Note: the PDK is modified. The flow below ran on ASAP7 with modified .lib files, in which the cells' delays, pin capacitances and power were randomly rescaled. The results are therefore not those of the original ASAP7. The other PDK files (.lef, .gds, wire RC) are unchanged.

### config.mk
export PLATFORM = asap7
export DESIGN_NAME = imem_loader
export DESIGN_NICKNAME = d
export VERILOG_FILES = /design/src/rtl/imem_pkg.sv /design/src/rtl/imem_array.sv /design/src/rtl/imem_loader.sv
export SDC_FILE = /design/constraint.sdc
export NUM_CORES = 1
export LEC_CHECK = 0
export ABC_AREA = 1
export BC_NLDM_LIB_FILES = /design/modified/asap7sc7p5t_AO_RVT_FF_nldm_211120.lib /design/modified/asap7sc7p5t_INVBUF_RVT_FF_nldm_220122.lib /design/modified/asap7sc7p5t_OA_RVT_FF_nldm_211120.lib /design/modified/asap7sc7p5t_SIMPLE_RVT_FF_nldm_211120.lib /design/modified/asap7sc7p5t_SEQ_RVT_FF_nldm_220123.lib
export BUFFER_PORTS_ARGS = -buffer_cell BUFx3_ASAP7_75t_R
export CORE_UTILIZATION = 50
export CORNER = BC
export CTS_BUF_LIST = BUFx4_ASAP7_75t_R
export DETAILED_ROUTE_END_ITERATION = 16
export GPL_TIMING_DRIVEN = 0
export PLACE_DENSITY = 0.73
export SETUP_SLACK_MARGIN = 2.0
export SYNTH_ARGS = -nofsm -noshare
export SYNTH_HDL_FRONTEND = slang
export SYNTH_SLANG_ARGS = --single-unit
### constraint.sdc
# times in ps, capacitances in fF
create_clock -name clk -period 590 [get_ports clk]
set_input_delay 29.5 -clock clk [delete_from_list [all_inputs] [get_ports clk]]
set_output_delay 29.5 -clock clk [all_outputs]
set_load 2 [all_outputs]
### src/rtl/imem_pkg.sv
// Shared types and constants for the instruction-memory loader.
package imem_pkg;

    typedef enum logic [1:0] {
        IDLE,
        LOAD,
        FILL,
        RUN
    } state_t;

    localparam int         IMEM_DEPTH = 16;
    localparam int         IMEM_AW    = 4;
    localparam logic [7:0] NOP_INSTR  = 8'h40;

endpackage

### src/rtl/imem_array.sv
// Instruction storage: synchronous write, asynchronous read, no reset.
module imem_array #(
    parameter int DEPTH = 16,
    parameter int AW    = 4,
    parameter int WIDTH = 8
) (
    input  logic             clk,
    input  logic             we,
    input  logic [AW-1:0]    waddr,
    input  logic [WIDTH-1:0] wdata,
    input  logic [AW-1:0]    raddr,
    output logic [WIDTH-1:0] rdata
);

    logic [WIDTH-1:0] mem [DEPTH];

    always_ff @(posedge clk) begin
        if (we) begin
            mem[waddr] <= wdata;
        end
    end

    assign rdata = mem[raddr];

endmodule

### src/rtl/imem_loader.sv
// Loads a program byte stream into instruction memory, NOP-pads the tail,
// holds the core in reset while loading and serves mem[pc] once running.
module imem_loader
    import imem_pkg::*;
#(
    parameter int         DEPTH = IMEM_DEPTH,
    parameter logic [7:0] NOP   = NOP_INSTR
) (
    input  logic       clk,
    input  logic       reset,
    input  logic       load_start,
    input  logic [4:0] load_count,
    input  logic       in_valid,
    input  logic [7:0] in_data,
    output logic       in_ready,
    input  logic [7:0] pc,
    output logic [7:0] instruction,
    output logic       cpu_reset,
    output logic       load_done,
    output logic       busy
);

    localparam int                 CW   = IMEM_AW + 1;
    localparam logic [CW-1:0]      FULL = CW'(DEPTH);
    localparam logic [IMEM_AW-1:0] LAST = IMEM_AW'(DEPTH - 1);

    state_t             state;
    logic [IMEM_AW-1:0] waddr;
    logic [CW-1:0]      cnt;
    logic [CW-1:0]      count_clamped;
    logic               we;
    logic [7:0]         wdata;
    logic [7:0]         rdata;

    assign count_clamped = (load_count > FULL) ? FULL : load_count;

    assign we    = ((state == LOAD) && in_valid) || (state == FILL);
    assign wdata = (state == FILL) ? NOP : in_data;

    imem_array #(
        .DEPTH (DEPTH),
        .AW    (IMEM_AW),
        .WIDTH (8)
    ) u_array (
        .clk   (clk),
        .we    (we),
        .waddr (waddr),
        .wdata (wdata),
        .raddr (pc[IMEM_AW-1:0]),
        .rdata (rdata)
    );

    // Only addresses inside the array and only while running reach the core.
    assign instruction = ((state == RUN) && (pc[7:IMEM_AW] == '0)) ? rdata : NOP;

    // Outputs are set alongside the state transition so they track state exactly.
    always_ff @(posedge clk) begin
        if (reset) begin
            state     <= IDLE;
            waddr     <= '0;
            cnt       <= '0;
            in_ready  <= 1'b0;
            cpu_reset <= 1'b1;
            load_done <= 1'b0;
            busy      <= 1'b0;
        end else begin
            load_done <= 1'b0;
            unique case (state)
                IDLE, RUN: begin
                    if (load_start && (load_count != '0)) begin
                        state     <= LOAD;
                        cnt       <= count_clamped;
                        waddr     <= '0;
                        in_ready  <= 1'b1;
                        busy      <= 1'b1;
                        cpu_reset <= 1'b1;
                    end
                end
                LOAD: begin
                    if (in_valid) begin
                        waddr <= waddr + 1'b1;
                        if ({1'b0, waddr} == cnt - 1'b1) begin
                            in_ready <= 1'b0;
                            if (cnt < FULL) begin
                                state <= FILL;
                            end else begin
                                state     <= RUN;
                                busy      <= 1'b0;
                                cpu_reset <= 1'b0;
                                load_done <= 1'b1;
                            end
                        end
                    end
                end
                FILL: begin
                    waddr <= waddr + 1'b1;
                    if (waddr == LAST) begin
                        state     <= RUN;
                        busy      <= 1'b0;
                        cpu_reset <= 1'b0;
                        load_done <= 1'b1;
                    end
                end
                default: begin
                    state <= IDLE;
                end
            endcase
        end
    end

endmodule

### asap7_excerpts/config.mk
# Some lines of asap7/config.mk
# A value set with ?= is a default, which the design's own settings replace.
export DONT_USE_CELLS          = *x1p*_ASAP7* *xp*_ASAP7*
export DONT_USE_CELLS          += SDF* ICG*
export MIN_ROUTING_LAYER       ?= M2
export MIN_CLK_ROUTING_LAYER   ?= M4
export MAX_ROUTING_LAYER       ?= M7
### asap7_excerpts/tech.lef
# Some lines of asap7/lef/asap7_tech_1x_201209.lef
LAYER M1
  TYPE ROUTING ;
  DIRECTION VERTICAL ;
  PITCH 0.036 ;
  WIDTH 0.018 ;
END M1
LAYER M2
  TYPE ROUTING ;
  DIRECTION HORIZONTAL ;
  WIDTH 0.018 ;
  PITCH 0.045 0.036 ;
END M2
LAYER M3
  TYPE ROUTING ;
  DIRECTION VERTICAL ;
  PITCH 0.036 ;
  WIDTH 0.018 ;
END M3
LAYER M4
  TYPE ROUTING ;
  DIRECTION HORIZONTAL ;
  PITCH 0.048 ;
  WIDTH 0.024 ;
END M4
LAYER M5
  TYPE ROUTING ;
  DIRECTION VERTICAL ;
  PITCH 0.048 ;
  WIDTH 0.024 ;
END M5
LAYER M6
  TYPE ROUTING ;
  DIRECTION HORIZONTAL ;
  PITCH 0.064 ;
  WIDTH 0.032 ;
END M6
LAYER M7
  TYPE ROUTING ;
  DIRECTION VERTICAL ;
  PITCH 0.064 ;
  WIDTH 0.032 ;
  TYPE ROUTING ;
  DIRECTION VERTICAL ;
END M7
# Some lines of asap7/lef/asap7sc7p5t_28_R_1x_220121a.lef
SITE asap7sc7p5t
  CLASS CORE ;
  SIZE 0.054 BY 0.270 ;
END asap7sc7p5t
### asap7_excerpts/setRC.tcl
# Some lines of asap7/setRC.tcl
# Resistance in kohm and capacitance in fF, per um of wire. Final timing uses extracted values instead.
set_layer_rc -layer M2 -resistance 4.62311E-02 -capacitance 1.84542E-01
set_layer_rc -layer M3 -resistance 3.63251E-02 -capacitance 1.53955E-01
set_layer_rc -layer M4 -resistance 2.03083E-02 -capacitance 1.89434E-01
set_layer_rc -layer M5 -resistance 1.93005E-02 -capacitance 1.71593E-01
set_layer_rc -layer M6 -resistance 1.18619E-02 -capacitance 1.76146E-01
set_layer_rc -layer M7 -resistance 1.25311E-02 -capacitance 1.47030E-01
set_wire_rc -signal -resistance 3.23151E-02 -capacitance 1.73323E-01
set_wire_rc -clock -resistance 5.13971E-02 -capacitance 1.44549E-01
### asap7_excerpts/modified/cells.lib
/* modified .lib: these are not the original PDK's values */
/* An excerpt, not the whole library; the values are the modified ones that the flow read. It holds,
   for a selection of cell families, the type with the most instances after synthesis of the first
   run. It also covers part of the worst setup path after layout of the first run. Delay tables are
   given for some arcs of that path, cut to the rows and columns near its slews and loads. Where
   several tables fit an arc's edges, the slowest sets its delay; tables that set no delay on this
   path are left out. The other tables are samples, cut to their first index points. Units and
   nominal conditions, the same in each file, are given once. Everything else is left out. */
/* /design/modified/asap7sc7p5t_AO_RVT_FF_nldm_211120.lib (modified) */
library (asap7sc7p5t_AO_RVT_FF_nldm_211120) {
  delay_model : table_lookup;
  capacitive_load_unit (1,ff);
  leakage_power_unit : "1pW";
  time_unit : "1ps";
  voltage_unit : "1V";
  input_threshold_pct_fall : 50;
  input_threshold_pct_rise : 50;
  nom_voltage : 0.77;
  output_threshold_pct_fall : 50;
  output_threshold_pct_rise : 50;
  slew_lower_threshold_pct_fall : 10;
  slew_lower_threshold_pct_rise : 10;
  slew_upper_threshold_pct_fall : 90;
  slew_upper_threshold_pct_rise : 90;
  lu_table_template (delay_template_7x7_x1) {
    variable_1 : input_net_transition;
    variable_2 : total_output_net_capacitance;
  }
  power_lut_template (power_template_7x7_x1) {
    variable_1 : input_transition_time;
    variable_2 : total_output_net_capacitance;
  }
  cell (AO21x1_ASAP7_75t_R) {
    area : 0.08748;
    leakage_power () {
      value : 63.1516;
    }
    pin (Y) {
      direction : output;
      function : "(A1 * A2) + (B)";
      internal_power () {
        related_pin : "B";
        when : "(!A1 * !A2)";
        rise_power (power_template_7x7_x1) {
          index_1 ("5, 10");
          index_2 ("0.72, 1.44, 2.88");
          values ( \
            "0.124563, 0.130423, 0.135505", \
            "0.118582, 0.123404, 0.128664" \
          );
        }
      }
    }
    pin (A1) {
      direction : input;
      capacitance : 0.706809;
    }
    pin (A2) {
      direction : input;
      capacitance : 0.722957;
    }
    pin (B) {
      direction : input;
      capacitance : 0.723288;
    }
  }
  cell (AOI21x1_ASAP7_75t_R) {
    area : 0.11664;
    pin (Y) {
      direction : output;
      function : "(!A1 * !B) + (!A2 * !B)";
      timing () {
        related_pin : "B";
        timing_sense : negative_unate;
        timing_type : combinational;
        when : "(A1 * !A2)";
        cell_rise (delay_template_7x7_x1) {
          index_1 ("40, 80");
          index_2 ("0.72, 1.44, 2.88");
          values ( \
            "13.6269, 16.5734, 21.4796", \
            "17.697, 21.4155, 27.8194" \
          );
        }
      }
    }
    pin (A1) {
      direction : input;
      capacitance : 1.41336;
    }
    pin (A2) {
      direction : input;
      capacitance : 1.24234;
    }
    pin (B) {
      direction : input;
      capacitance : 1.41545;
    }
  }
}
/* /design/modified/asap7sc7p5t_INVBUF_RVT_FF_nldm_220122.lib (modified) */
library (asap7sc7p5t_INVBUF_RVT_FF_nldm_211120) {
  lu_table_template (delay_template_7x7_x1) {
    variable_1 : input_net_transition;
    variable_2 : total_output_net_capacitance;
  }
  cell (BUFx2_ASAP7_75t_R) {
    area : 0.0729;
    leakage_power () {
      value : 87.8484;
    }
    pin (Y) {
      direction : output;
      function : "A";
    }
    pin (A) {
      direction : input;
      capacitance : 0.698221;
    }
  }
  cell (BUFx3_ASAP7_75t_R) {
    area : 0.08748;
    pin (Y) {
      direction : output;
      function : "A";
      timing () {
        related_pin : "A";
        timing_sense : positive_unate;
        timing_type : combinational;
        cell_fall (delay_template_7x7_x1) {
          index_1 ("10, 20");
          index_2 ("1.44, 2.88, 5.76");
          values ( \
            "18.6154, 20.7911, 24.449", \
            "22.7792, 24.9498, 28.6146" \
          );
        }
      }
    }
    pin (A) {
      direction : input;
      capacitance : 0.839151;
    }
  }
  cell (INVx1_ASAP7_75t_R) {
    area : 0.04374;
    leakage_power () {
      value : 29.6807;
    }
    pin (Y) {
      direction : output;
      function : "!A";
      timing () {
        related_pin : "A";
        timing_sense : negative_unate;
        timing_type : combinational;
        cell_fall (delay_template_7x7_x1) {
          index_1 ("10, 20, 40");
          index_2 ("2.88, 5.76, 11.52");
          values ( \
            "10.6875, 16.8961, 29.3804", \
            "13.4974, 19.9742, 32.3693", \
            "17.5726, 25.6149, 38.4525" \
          );
        }
      }
    }
    pin (A) {
      direction : input;
      capacitance : 0.690553;
    }
  }
  cell (INVx2_ASAP7_75t_R) {
    area : 0.05832;
    pin (Y) {
      direction : output;
      function : "!A";
      timing () {
        related_pin : "A";
        timing_sense : negative_unate;
        timing_type : combinational;
        cell_rise (delay_template_7x7_x1) {
          index_1 ("20, 40, 80");
          index_2 ("1.44, 2.88, 5.76, 11.52");
          values ( \
            "7.76341, 10.5871, 14.8886, 22.0608", \
            "10.3193, 14.054, 19.8905, 28.5228", \
            "13.8579, 18.9543, 26.7271, 38.4061" \
          );
        }
      }
    }
    pin (A) {
      direction : input;
      capacitance : 1.33365;
    }
  }
}
/* /design/modified/asap7sc7p5t_OA_RVT_FF_nldm_211120.lib (modified) */
library (asap7sc7p5t_OA_RVT_FF_nldm_211120) {
  lu_table_template (delay_template_7x7_x1) {
    variable_1 : input_net_transition;
    variable_2 : total_output_net_capacitance;
  }
  cell (OA21x2_ASAP7_75t_R) {
    area : 0.10206;
    leakage_power () {
      value : 62.7483;
    }
    pin (Y) {
      direction : output;
      function : "(A1 * B) + (A2 * B)";
      timing () {
        related_pin : "A1";
        timing_sense : positive_unate;
        timing_type : combinational;
        cell_rise (delay_template_7x7_x1) {
          index_1 ("5, 10");
          index_2 ("1.44, 2.88");
          values ( \
            "19.5673, 22.7333", \
            "21.3957, 24.5624" \
          );
        }
      }
    }
    pin (A1) {
      direction : input;
      capacitance : 0.766763;
    }
    pin (A2) {
      direction : input;
      capacitance : 0.804128;
    }
    pin (B) {
      direction : input;
      capacitance : 0.789038;
    }
  }
}
/* /design/modified/asap7sc7p5t_SIMPLE_RVT_FF_nldm_211120.lib (modified) */
library (asap7sc7p5t_SIMPLE_RVT_FF_nldm_250407) {
  lu_table_template (delay_template_7x7) {
    variable_1 : input_net_transition;
    variable_2 : total_output_net_capacitance;
  }
  power_lut_template (power_template_7x7) {
    variable_1 : input_transition_time;
    variable_2 : total_output_net_capacitance;
  }
  cell (AND3x1_ASAP7_75t_R) {
    area : 0.08748;
    cell_leakage_power : 34.8204;
    leakage_power () {
      value : 34.8204;
    }
    pin (Y) {
      direction : output;
      function : "(A * B * C)";
    }
    pin (A) {
      direction : input;
      capacitance : 0.888518;
    }
    pin (B) {
      direction : input;
      capacitance : 0.832928;
    }
    pin (C) {
      direction : input;
      capacitance : 0.877767;
    }
  }
  cell (AND5x1_ASAP7_75t_R) {
    area : 0.11664;
    pin (Y) {
      direction : output;
      function : "(A * B * C * D * E)";
      timing () {
        related_pin : "A";
        timing_sense : positive_unate;
        timing_type : combinational;
        cell_rise (delay_template_7x7) {
          index_1 ("20, 40");
          index_2 ("5.76, 11.52");
          values ( \
            "38.549, 53.0518", \
            "42.4348, 56.9841" \
          );
        }
      }
    }
    pin (A) {
      direction : input;
      capacitance : 0.769462;
    }
    pin (B) {
      direction : input;
      capacitance : 0.708613;
    }
    pin (C) {
      direction : input;
      capacitance : 0.706691;
    }
    pin (D) {
      direction : input;
      capacitance : 0.706253;
    }
    pin (E) {
      direction : input;
      capacitance : 0.762151;
    }
  }
  cell (NAND2x1_ASAP7_75t_R) {
    area : 0.08748;
    cell_leakage_power : 79.5949;
    leakage_power () {
      value : 79.5949;
    }
    pin (Y) {
      direction : output;
      function : "(!A) + (!B)";
      timing () {
        related_pin : "B";
        timing_sense : negative_unate;
        timing_type : combinational;
        cell_fall (delay_template_7x7) {
          index_1 ("20, 40, 80");
          index_2 ("0.72, 1.44, 2.88");
          values ( \
            "9.18229, 12.1496, 16.865", \
            "10.9969, 14.979, 21.2164", \
            "12.8007, 17.9452, 26.3111" \
          );
        }
      }
    }
    pin (A) {
      direction : input;
      capacitance : 1.29478;
    }
    pin (B) {
      direction : input;
      capacitance : 1.29666;
    }
  }
  cell (NOR2x1_ASAP7_75t_R) {
    area : 0.08748;
    cell_leakage_power : 30.7348;
    leakage_power () {
      value : 30.7348;
    }
    pin (Y) {
      direction : output;
      function : "(!A * !B)";
      timing () {
        related_pin : "A";
        timing_sense : negative_unate;
        timing_type : combinational;
        cell_rise (delay_template_7x7) {
          index_1 ("5, 10");
          index_2 ("0.72, 1.44");
          values ( \
            "6.38392, 8.16131", \
            "7.53061, 9.36473" \
          );
        }
      }
      internal_power () {
        related_pin : "B";
        rise_power (power_template_7x7) {
          index_1 ("5, 10");
          index_2 ("0.72, 1.44");
          values ( \
            "0.454566, 0.465071", \
            "0.442886, 0.451598" \
          );
        }
      }
    }
    pin (A) {
      direction : input;
      capacitance : 1.24196;
    }
    pin (B) {
      direction : input;
      capacitance : 1.25878;
    }
  }
  cell (OR2x2_ASAP7_75t_R) {
    area : 0.08748;
    cell_leakage_power : 56.6035;
    leakage_power () {
      value : 56.6035;
    }
    pin (Y) {
      direction : output;
      function : "(A) + (B)";
      timing () {
        related_pin : "A";
        timing_sense : positive_unate;
        timing_type : combinational;
        cell_rise (delay_template_7x7) {
          index_1 ("5, 10");
          index_2 ("1.44, 2.88");
          values ( \
            "14.5694, 16.9718", \
            "16.1613, 18.5575" \
          );
        }
      }
    }
    pin (A) {
      direction : input;
      capacitance : 0.683202;
    }
    pin (B) {
      direction : input;
      capacitance : 0.68073;
    }
  }
}
/* /design/modified/asap7sc7p5t_SEQ_RVT_FF_nldm_220123.lib (modified) */
library (asap7sc7p5t_SEQ_RVT_FF_nldm_220123) {
  lu_table_template (delay_template_7x7) {
    variable_1 : input_net_transition;
    variable_2 : total_output_net_capacitance;
  }
  power_lut_template (passive_power_template_7x1) {
    variable_1 : input_transition_time;
  }
  cell (DFFHQNx1_ASAP7_75t_R) {
    area : 0.2916;
    leakage_power () {
      value : 128.093;
    }
    pin (QN) {
      direction : output;
      function : "IQN";
      timing () {
        related_pin : "CLK";
        timing_sense : non_unate;
        timing_type : rising_edge;
        cell_fall (delay_template_7x7) {
          index_1 ("20, 40");
          index_2 ("5.76, 11.52, 23.04");
          values ( \
            "60.1335, 76.406, 106.375", \
            "64.4452, 80.7062, 110.69" \
          );
        }
      }
    }
    pin (CLK) {
      direction : input;
      capacitance : 0.673393;
      internal_power () {
        when : "(!D * !QN)";
        fall_power (passive_power_template_7x1) {
          index_1 ("5, 10, 20");
          values ( \
            "0.781034, 0.774729, 0.769118" \
          );
        }
      }
    }
    pin (D) {
      direction : input;
      capacitance : 0.801542;
    }
    ff (IQN,IQNN) {
      clocked_on : "CLK";
      next_state : "!D";
    }
  }
}
The following results are with the modified .lib, not the original.
**The excerpt's cells in the synthesized netlist of the first run**

Cells by type:

| cell type | number | total area (sq um) |
|---|---|---|
| AO21x1 | 192 | 16.796 |
| DFFHQNx1 | 143 | 41.699 |
| NOR2x1 | 129 | 11.285 |
| INVx1 | 67 | 2.931 |
| AND3x1 | 46 | 4.024 |
| BUFx2 | 41 | 2.989 |
| AOI21x1 | 33 | 3.849 |
| OA21x2 | 33 | 3.368 |
| NAND2x1 | 22 | 1.925 |
| OR2x2 | 13 | 1.137 |
| BUFx3 | 9 | 0.787 |
| INVx2 | 3 | 0.175 |
| AND5x1 | 1 | 0.117 |
| types not in the excerpt (14) | 97 | 12.466 |
| total | 829 | 103.547 |

**Worst setup path after layout of the first run, arc by arc**

Extracted parasitics: loads include the wires, and delays are computed at the effective capacitance, not at the whole load.

- Path type: flip-flop to output port
- Launch clock arrival: 84.7 ps

Arc by arc:

| cell type | timing arc | edge in and out | wire delay to the input (ps) | slew at the input (ps) | fanout | load capacitance (fF) | cell delay (ps) | arrival at the output (ps) |
|---|---|---|---|---|---|---|---|---|
| DFFHQNx1 | CLK to QN | rise to fall | 0.0 | 31.2 | 5 | 6.09 | 63.2 | 147.9 |
| INVx2 | A to Y | fall to rise | 0.4 | 45.1 | 3 | 4.99 | 18.9 | 167.2 |
| AND5x1 | A to Y | rise to rise | 0.2 | 24.8 | 1 | 1.82 | 29.4 | 196.8 |
| INVx1 | A to Y | rise to fall | 0.6 | 16.9 | 8 | 10.06 | 27.7 | 225.1 |
| AOI21x1 | B to Y | fall to rise | 0.6 | 51.3 | 1 | 2.55 | 21.8 | 247.6 |
| NAND2x1 | B to Y | rise to fall | 0.7 | 27.5 | 1 | 0.87 | 10.5 | 258.8 |
| BUFx3 | A to Y | fall to fall | 0.0 | 13.5 | 1 | 2.10 | 21.0 | 279.8 |

- Data arrival time: 280.0 ps
- Data required time: 560.5 ps
- Slack: 280.5 ps

The following results are with the modified .lib, not the original.
==> metrics.csv, run 1 <==
metric;value;unit
wire length per cell;2.31;um
Placer Congestion;0.608;
Post-CTS Setup Repair Bufs;0;
Worst Path Max Fanout;8;
placed insts;967;
final period utilization;52.5;%
DPL Wire Length;1680;um
fin cells;1030;
CTS tree;done;
synth warn;1;
Worst-Margin Slew;76.2;ps
CTS root buf;BUFx4;
mapped cell area;104;um^2
nets;936;
leading area contributor after synthesis;DFFHQNx1;
Yosys top cell area share;40.3;%
Synth area leaders;DFFHQNx1 (40%), AO21x1 (16%), NOR2x1 (11%);
layout cell share with drive strength beyond 1;26.7;%
xor and xnor area share after synthesis;0;%
compound-cell area share of the yosys netlist;28.1;%
Final Total Pwr;1180;uW
crit path kind;flop to output port;
RSZ-0062 raised after global routing;false;
Pwr Density;10200;nW/um^2
input/output buffers;32;
first-pass GRT wire length;3590;um
VDD IR max;0.00246;V
ANT cells;0;
pre-CTS WS;297;ps
fin crit period;309;ps
CP endpoint kind;output port;
sequential fraction of the synthesis area;40.3;%
final setup violation count;0;
type of origin of the critical path;flop;
row cnt;53;
I/O pins;37;
normalized max-slew margin;76.2;%
Post-Syn Instances;829;
clk slew on worst S/H paths;31;ps
Die W;16.4;um
clk_skew;6.31;ps
Post-CTS Hold Fix Bufs;29;
WP data arrival;280;ps
Fmax;3.23;GHz
Routed Antenna Nets;0;
drt via density;7.34;
worst-skew pair later-pin latency;85;ps
gr usage total;11.0;%
Area Growth Syn to Fin;11.7;%
drt initial violations;162;
area of the core;206;um^2
largest net degree at the start of global routing;17;
Avg Inst Size Synth;0.125;um^2
cts repair resizes;0;
syn_nets;854;
max cap viols;0;
P_leak;0.0566;uW
Starting Density;50.4;%
Storage cell area;41.7;um^2
final core area utilization;56.3;%
die area;269;um^2
grt ovf;0;
multi-input combinational cell area;52.8;um^2
final worst setup slack;281;ps
Distinct cells, synth;27;
#FFs+latches synth;143;
Initial DRT Pass Iterations;4;
Post-Route Setup TNS;0;ps
DR vias;7557;
simple-gate share of the synthesized area;22.8;%
TritonCTS Buffers;17;
Die H;16.4;um
Max Root-Sink Buffers;2;
Hold/Removal Path Class;input pin to flop;
# fillers;1093;
H-tree depth;4;
CP required;561;ps
status;complete, no violations;
vias in the first global route;6762;
residual DRC count;0;
Slew Viols, Final;0;
detailed-route wire length;2380;um
clock tree sinks;143;
Hold Vio Cnt, Final;0;
Adder-Cell Fraction of Synth Area;0;%
largest family of logic cells by synthesized area;compound AO/OA/AOI/OAI gates;
-- worst max-delay path, stage by stage, from the launching register on --
cell and delay, ps:
DFFHQNx1 63, INVx2 19, AND5x1 29, INVx1 28, AOI21x1 22, NAND2x1 11
BUFx3 21
-- area by class of cell --
class / count / share of cell area, %
timing repair buffer: 63 / 4.37
inverter: 70 / 2.69
tap: 106 / 2.67
sequential: 143 / 36.1
clock buffer: 17 / 1.50
buffer: 62 / 5.18
multi-input combinational: 554 / 45.6
clock inverter: 15 / 1.92
-- synth_stat cells --
master and n:
AND2x2 31, AND3x1 46, AND3x4 4, AND5x1 1, AO21x1 192, AO221x1 13, AO32x1 7, AOI211x1 1
AOI21x1 33, AOI22x1 1, BUFx12f 5, BUFx2 41, BUFx3 9, BUFx4f 4, BUFx6f 3, DFFHQNx1 143
INVx1 67, INVx2 3, NAND2x1 22, NAND3x1 1, NOR2x1 129, NOR2x2 1, NOR3x1 8, OA211x2 5
OA21x2 33, OAI21x1 13, OR2x2 13
-- cells by family after synthesis --
logic type             Yosys count
AOI/OAI and AO/OA              298
buffers and inverters          132
DFF                            143
and+or+nand+nor                256
-- per-layer routing --
layer,vias up,global-route usage (%),routed length [um]
M4,71,2.53,201
M3,417,21.8,1150
M2,4132,26.3,955
M7,-,0,0
M6,0,0,0
M5,0,2.99,73
M1,2937,-,-
-- state kept, by name, summed over array words and instances (netlist names) --
name,count
load_done,1
waddr,4
cpu_reset,1
u_array.mem,128
state,2
in_ready,1
busy,1
cnt,5
-- cells in the final DEF (no fill, tap or decap), drive strengths merged, types with 4 or more instances in the layout --
master	synthesis	final
OA211	5	5
CKINVDC	0	4
INV	70	81
NOR2	130	130
OAI21	13	13
OR2	13	13
AO32	7	7
AO21	192	192
AND2	31	31
AO221	13	13
NAND2	22	22
OA21	33	33
BUF	62	142
NOR3	8	8
AOI21	33	33
DFFHQN	143	143
AND3	50	50
-- through the flow --
step / area (um^2) / hold WS (ps)
6_report: 116 / 4.49
5_1_grt: 116 / 1.53
4_1_cts: 116 / 0.146
3_5_place_dp: 109 / 41.8
3_3_place_gp: 109 / 41.7
2_1_floorplan: 104 / 40.6
-- report_power, final --
| group | internal [uW] | total, uW | leakage, uW | switching, uW |
|---|---|---|---|---|
| clock network | 73.7 | 257 | 0.00226 | 183 |
| logic | 148 | 382 | 0.0372 | 234 |
| registers | 493 | 546 | 0.0171 | 53.1 |
-- path summary, 6_finish.rpt --
path / from / to / slack [ps] / depth (start not counted)
worst max-delay path: state[1] / instruction[6] / 281 / 6
worst min-delay path: in_data[6] / u_array.mem[14][6] / 4 / 5
worst max register to register: state[1] / u_array.mem[9][7] / 308 / 11
worst min register to register: cpu_reset / cpu_reset / 43 / 1
Note: power is estimated with default switching activity, not from simulation.
==> run 2, diff against run 1 <==
- clock period: 590 -> 310 ps (I/O delays scaled with it)
The following results are with the modified .lib, not the original.
==> metrics.csv, run 2 (synthesis results as in run 1) <==
metric;value;unit;change
Post-CTS Hold Fix Bufs;50;;+72%
nets;955;;+2.0%
normalized max-slew margin;76.4;%;+0.19 points
fin crit period;296;ps;
pre-CTS WS;35.4;ps;-262 ps
Max Root-Sink Buffers;2;;unchanged
DR WL M4;217;um;+8.0%
clk slew on worst S/H paths;32;ps;about the same
Post-CTS Setup Repair Bufs;0;;unchanged
M2 wire length;940;um;-1.6%
type of origin of the critical path;flop;;
multi-input combinational cell area;52.8;um^2;unchanged
most frequent cells in the layout;AO21x1 (192), DFFHQNx1 (143), NOR2x1 (129);;
Min Hold Slack;4.68;ps;+0.186 ps
status;complete, no violations;;
TritonCTS Buffers;17;;unchanged
input/output buffers;32;;unchanged
Top reg by flops;u_array.mem;;
DR vias;7623;;+0.87%
clock tree sinks;143;;unchanged
Hold/Removal Path Class;input pin to flop;;
P_leak;0.0575;uW;+1.6%
drt initial violations;175;;+8.0%
max reg flops;128;;unchanged
Die W;16.4;um;unchanged
gr usage total;11.2;%;+0.24 points
ANT cells;0;;unchanged
Storage cell area;41.7;um^2;unchanged
Die H;16.4;um;unchanged
Area Growth Syn to Fin;13.0;%;
Post-Route Setup TNS;0;ps;unchanged
Routed M3 length;1180;um;+2.8%
crit path kind;flop to output port;;
area of the core;206;um^2;unchanged
largest net degree at the start of global routing;17;;unchanged
CTS tree;done;;
vias in the first global route;6861;;+1.5%
CP required;295;ps;-266 ps
I/O pins;37;;unchanged
final worst setup slack;13.6;ps;-267 ps
placed insts;967;;unchanged
detailed-route wire length;2410;um;+1.1%
CP endpoint kind;output port;;
Regs by FF count;u_array.mem (128), cnt (5), waddr (4);;
commonest non-fill, non-tap cell in the layout;AO21x1;;
final setup violation count;0;;unchanged
Routed Antenna Nets;0;;unchanged
row cnt;53;;unchanged
residual DRC count;0;;unchanged
DPL Wire Length;1680;um;unchanged
grt ovf;0;;unchanged
# fillers;1094;;+0.091%
final period utilization;95.6;%;
wire length per cell;2.29;um;-0.70%
Worst Path Max Fanout;8;;unchanged
RSZ-0062 raised after global routing;false;;
Placer Congestion;0.608;;unchanged
Initial DRT Pass Iterations;7;;+3
max cap viols;0;;unchanged
Slew Viols, Final;0;;unchanged
Worst-Margin Slew;75.6;ps;-0.615 ps
drt via density;7.27;;-0.95%
CTS root buf;BUFx4;;
first-pass GRT wire length;3660;um;+2.0%
die area;269;um^2;unchanged
H-tree depth;4;;unchanged
worst-skew pair later-pin latency;85;ps;about the same
Starting Density;50.4;%;unchanged
VDD IR max;0.00479;V;+95%
Fmax;3.37;GHz;
Hold Vio Cnt, Final;0;;unchanged
clk_skew;6.69;ps;+0.381 ps
WP data arrival;281;ps;about the same
layout cell share with drive strength beyond 1;28.2;%;+1.5 points
fin cells;1049;;+1.8%
cts repair resizes;0;;unchanged
Pwr Density;19400;nW/um^2;+90%
==> run 2: changes by cell type in the layout (fill, tap and decap cells not counted), sizes merged <==
cell | before | now
BUF | 142 | 161
==> run 2: worst max-delay path, stage by stage (launching register included) <==
cell and delay (ps):
DFFHQNx1 63, INVx2 19, AND5x1 30, INVx1 28
AO21x1 25, NOR2x1 9, BUFx3 20
==> run 2: final timing paths <==
| kind | startpoint | end | slack (ps) | depth (start not counted) |
|---|---|---|---|---|
| hold / removal | in_valid | load_done | 5 | 7 |
| hold reg to reg | cpu_reset | cpu_reset | 43 | 1 |
| setup / recovery | state[1] | instruction[3] | 14 | 6 |
| setup reg to reg | state[1] | u_array.mem[9][6] | 27 | 11 |
==> run 2: metal layers <==
layer  up-vias  GRT usage [%]
M7           -              0
M6           0              0
M5           2           2.88
M4          72           2.91
M3         410           22.4
M2        4164           26.5
M1        2975              -
==> run 2: where the power goes <==
| part | total, uW | switching, uW | internal, uW |
|---|---|---|---|
| sequential | 1040 | 101 | 937 |
| combinational | 745 | 453 | 292 |
| clock | 488 | 348 | 140 |
| total | 2270 | 902 | 1370 |
==> run 2: cell type report <==
type | instances | area share [%]
Clock inverter | 15 | 1.89
Timing Repair Buffer | 82 | 5.51
Multi-Input combinational cell | 554 | 45.1
Tap cell | 106 | 2.64
Inverter | 70 | 2.65
Buffer | 62 | 5.12
Sequential cell | 143 | 35.6
Clock buffer | 17 | 1.48
==> run 2: through the flow <==
stage | cell area (um^2) | util [%] | power (uW)
2_1_floorplan | 104 | - | 1690
3_3_place_gp | 109 | 53.2 | 1780
3_5_place_dp | 109 | 53.2 | 1780
4_1_cts | 117 | 56.9 | 2270
5_1_grt | 117 | 56.9 | 2330
6_report | 117 | 56.9 | 2270
==> run 3, diff against run 2 <==
- CORE_MARGIN: unset -> 0.5
- PLACE_DENSITY: 0.73 -> 0.69
The following results are with the modified .lib, not the original.
==> metrics.csv, run 3 (synthesis results as in run 1) <==
metric;value;unit;change
status;complete, no violations;;
Area Growth Syn to Fin;11.5;%;
commonest non-fill, non-tap cell in the layout;AO21x1;;
row cnt;53;;unchanged
DR vias;7722;;+1.3%
Regs by FF count;u_array.mem (128), cnt (5), waddr (4);;
Die W;15.4;um;-6.1%
worst-skew pair later-pin latency;83;ps;-2 ps
Pwr Density;19400;nW/um^2;-0.26%
Die H;15.4;um;-6.1%
Initial DRT Pass Iterations;5;;-2
most frequent cells in the layout;AO21x1 (192), DFFHQNx1 (143), NOR2x1 (129);;
Worst Path Max Fanout;8;;unchanged
Worst-Margin Slew;72.3;ps;-3.25 ps
Placer Congestion;0.582;;-4.3%
cts repair resizes;0;;unchanged
crit path kind;flop to output port;;
Fmax;3.41;GHz;+1.0%
P_leak;0.0569;uW;-1.0%
vias in the first global route;7196;;+4.9%
Max Root-Sink Buffers;2;;unchanged
input/output buffers;32;;unchanged
ANT cells;0;;unchanged
Final Total Pwr;2240;uW;-1.6%
detailed-route wire length;2460;um;+2.2%
drt via density;7.41;;+2.0%
Routed Antenna Nets;0;;unchanged
layout cell share with drive strength beyond 1;27.7;%;-0.54 points
CP endpoint kind;output port;;
area of the core;205;um^2;-0.38%
TritonCTS Buffers;17;;unchanged
nets;948;;-0.73%
Slew Viols, Final;0;;unchanged
VDD IR max;0.00491;V;+2.4%
CTS tree;done;;
residual DRC count;0;;unchanged
clock tree sinks;143;;unchanged
gr usage total;12.7;%;+1.5 points
RSZ-0062 raised after global routing;false;;
H-tree depth;4;;unchanged
max reg flops;128;;unchanged
drt initial violations;198;;+13%
Top reg by flops;u_array.mem;;
grt ovf;0;;unchanged
final worst setup slack;16.7;ps;+3.08 ps
largest net degree at the start of global routing;17;;unchanged
fin crit period;293;ps;-3.08 ps
# fillers;1050;;-4.0%
Post-Route Setup TNS;0;ps;unchanged
clk slew on worst S/H paths;31;ps;about the same
I/O pins;37;;unchanged
max cap viols;0;;unchanged
WP data arrival;278;ps;-3 ps
pre-CTS WS;36.2;ps;+0.759 ps
final period utilization;94.6;%;-0.99 points
Hold/Removal Path Class;input pin to flop;;
CP required;295;ps;about the same
wire length per cell;2.36;um;+2.9%
first-pass GRT wire length;3770;um;+2.9%
normalized max-slew margin;77.4;%;+1.0 points
clk_skew;6.38;ps;-0.318 ps
CTS root buf;BUFx4;;
DPL Wire Length;1740;um;+3.8%
final setup violation count;0;;unchanged
Hold Vio Cnt, Final;0;;unchanged
die area;237;um^2;-12%
Starting Density;50.6;%;+0.19 points
type of origin of the critical path;flop;;
-- run 3: cell types whose count changed in the layout (fill, tap and decap cells not counted), sizes merged --
cell | before | now
INV | 81 | 85
BUF | 161 | 154
CKINVDC | 4 | 0
-- run 3: power breakdown --
group | internal, uW | total [uW] | switching (uW)
sequential | 937 | 1040 | 102
combinational | 289 | 746 | 457
clock | 128 | 451 | 322
total | 1350 | 2240 | 881
-- run 3: worst paths after layout --
check | startpoint | endpoint | slack, ps | cells after the start
setup reg to reg | state[1] | u_array.mem[9][7] | 29 | 11
hold / removal | in_data[7] | u_array.mem[0][7] | 1 | 5
hold reg to reg | cpu_reset | cpu_reset | 44 | 1
setup / recovery | state[1] | instruction[3] | 17 | 6
-- run 3: worst max-delay path, cell delays in order (launching register included) --
cell and delay, ps:
DFFHQNx1 63, INVx2 19, AND5x1 29, INVx1 27, AO21x1 24, NOR2x1 10
BUFx3 20
-- run 3: metrics by stage --
step           utilization [%]  area, um^2  hold slack [ps]  cells
2_1_floorplan                -         104             34.6    829
3_3_place_gp              53.4         109             40.7    967
3_5_place_dp              53.4         109             41.5    967
4_1_cts                   56.4         115           0.0772   1042
5_1_grt                   56.4         115            0.193   1042
6_report                  56.4         115             1.05   1042
-- run 3: repair_timing --
| item | in CTS | in global routing |
|---|---|---|
| hold endpoints to repair | 63 | 0 |
| setup buffers | 0 | 0 |
| hold buffers | 43 | 0 |
-- run 3: routing by layer --
metal | wire (um) | GRT usage [%] | up-vias
M3 | 1220 | 25.9 | 517
M7 | 0 | 0 | -
M5 | 93 | 3.98 | 0
M1 | - | - | 2961
M4 | 224 | 2.60 | 85
M2 | 924 | 29.4 | 4159
M6 | 0 | 0 | 0
-- run 3: area by class of cell --
cell class / count / area, um^2 / area share, %
well taps: 106 / 3.09 / 2.68
plain buffers: 62 / 5.99 / 5.19
repair buffers: 75 / 5.93 / 5.14
clock buffers: 17 / 1.74 / 1.50
clock inverters: 15 / 1.15 / 0.998
flip-flops and latches: 143 / 41.7 / 36.1
multi-input cells: 554 / 52.8 / 45.7
inverters: 70 / 3.11 / 2.69
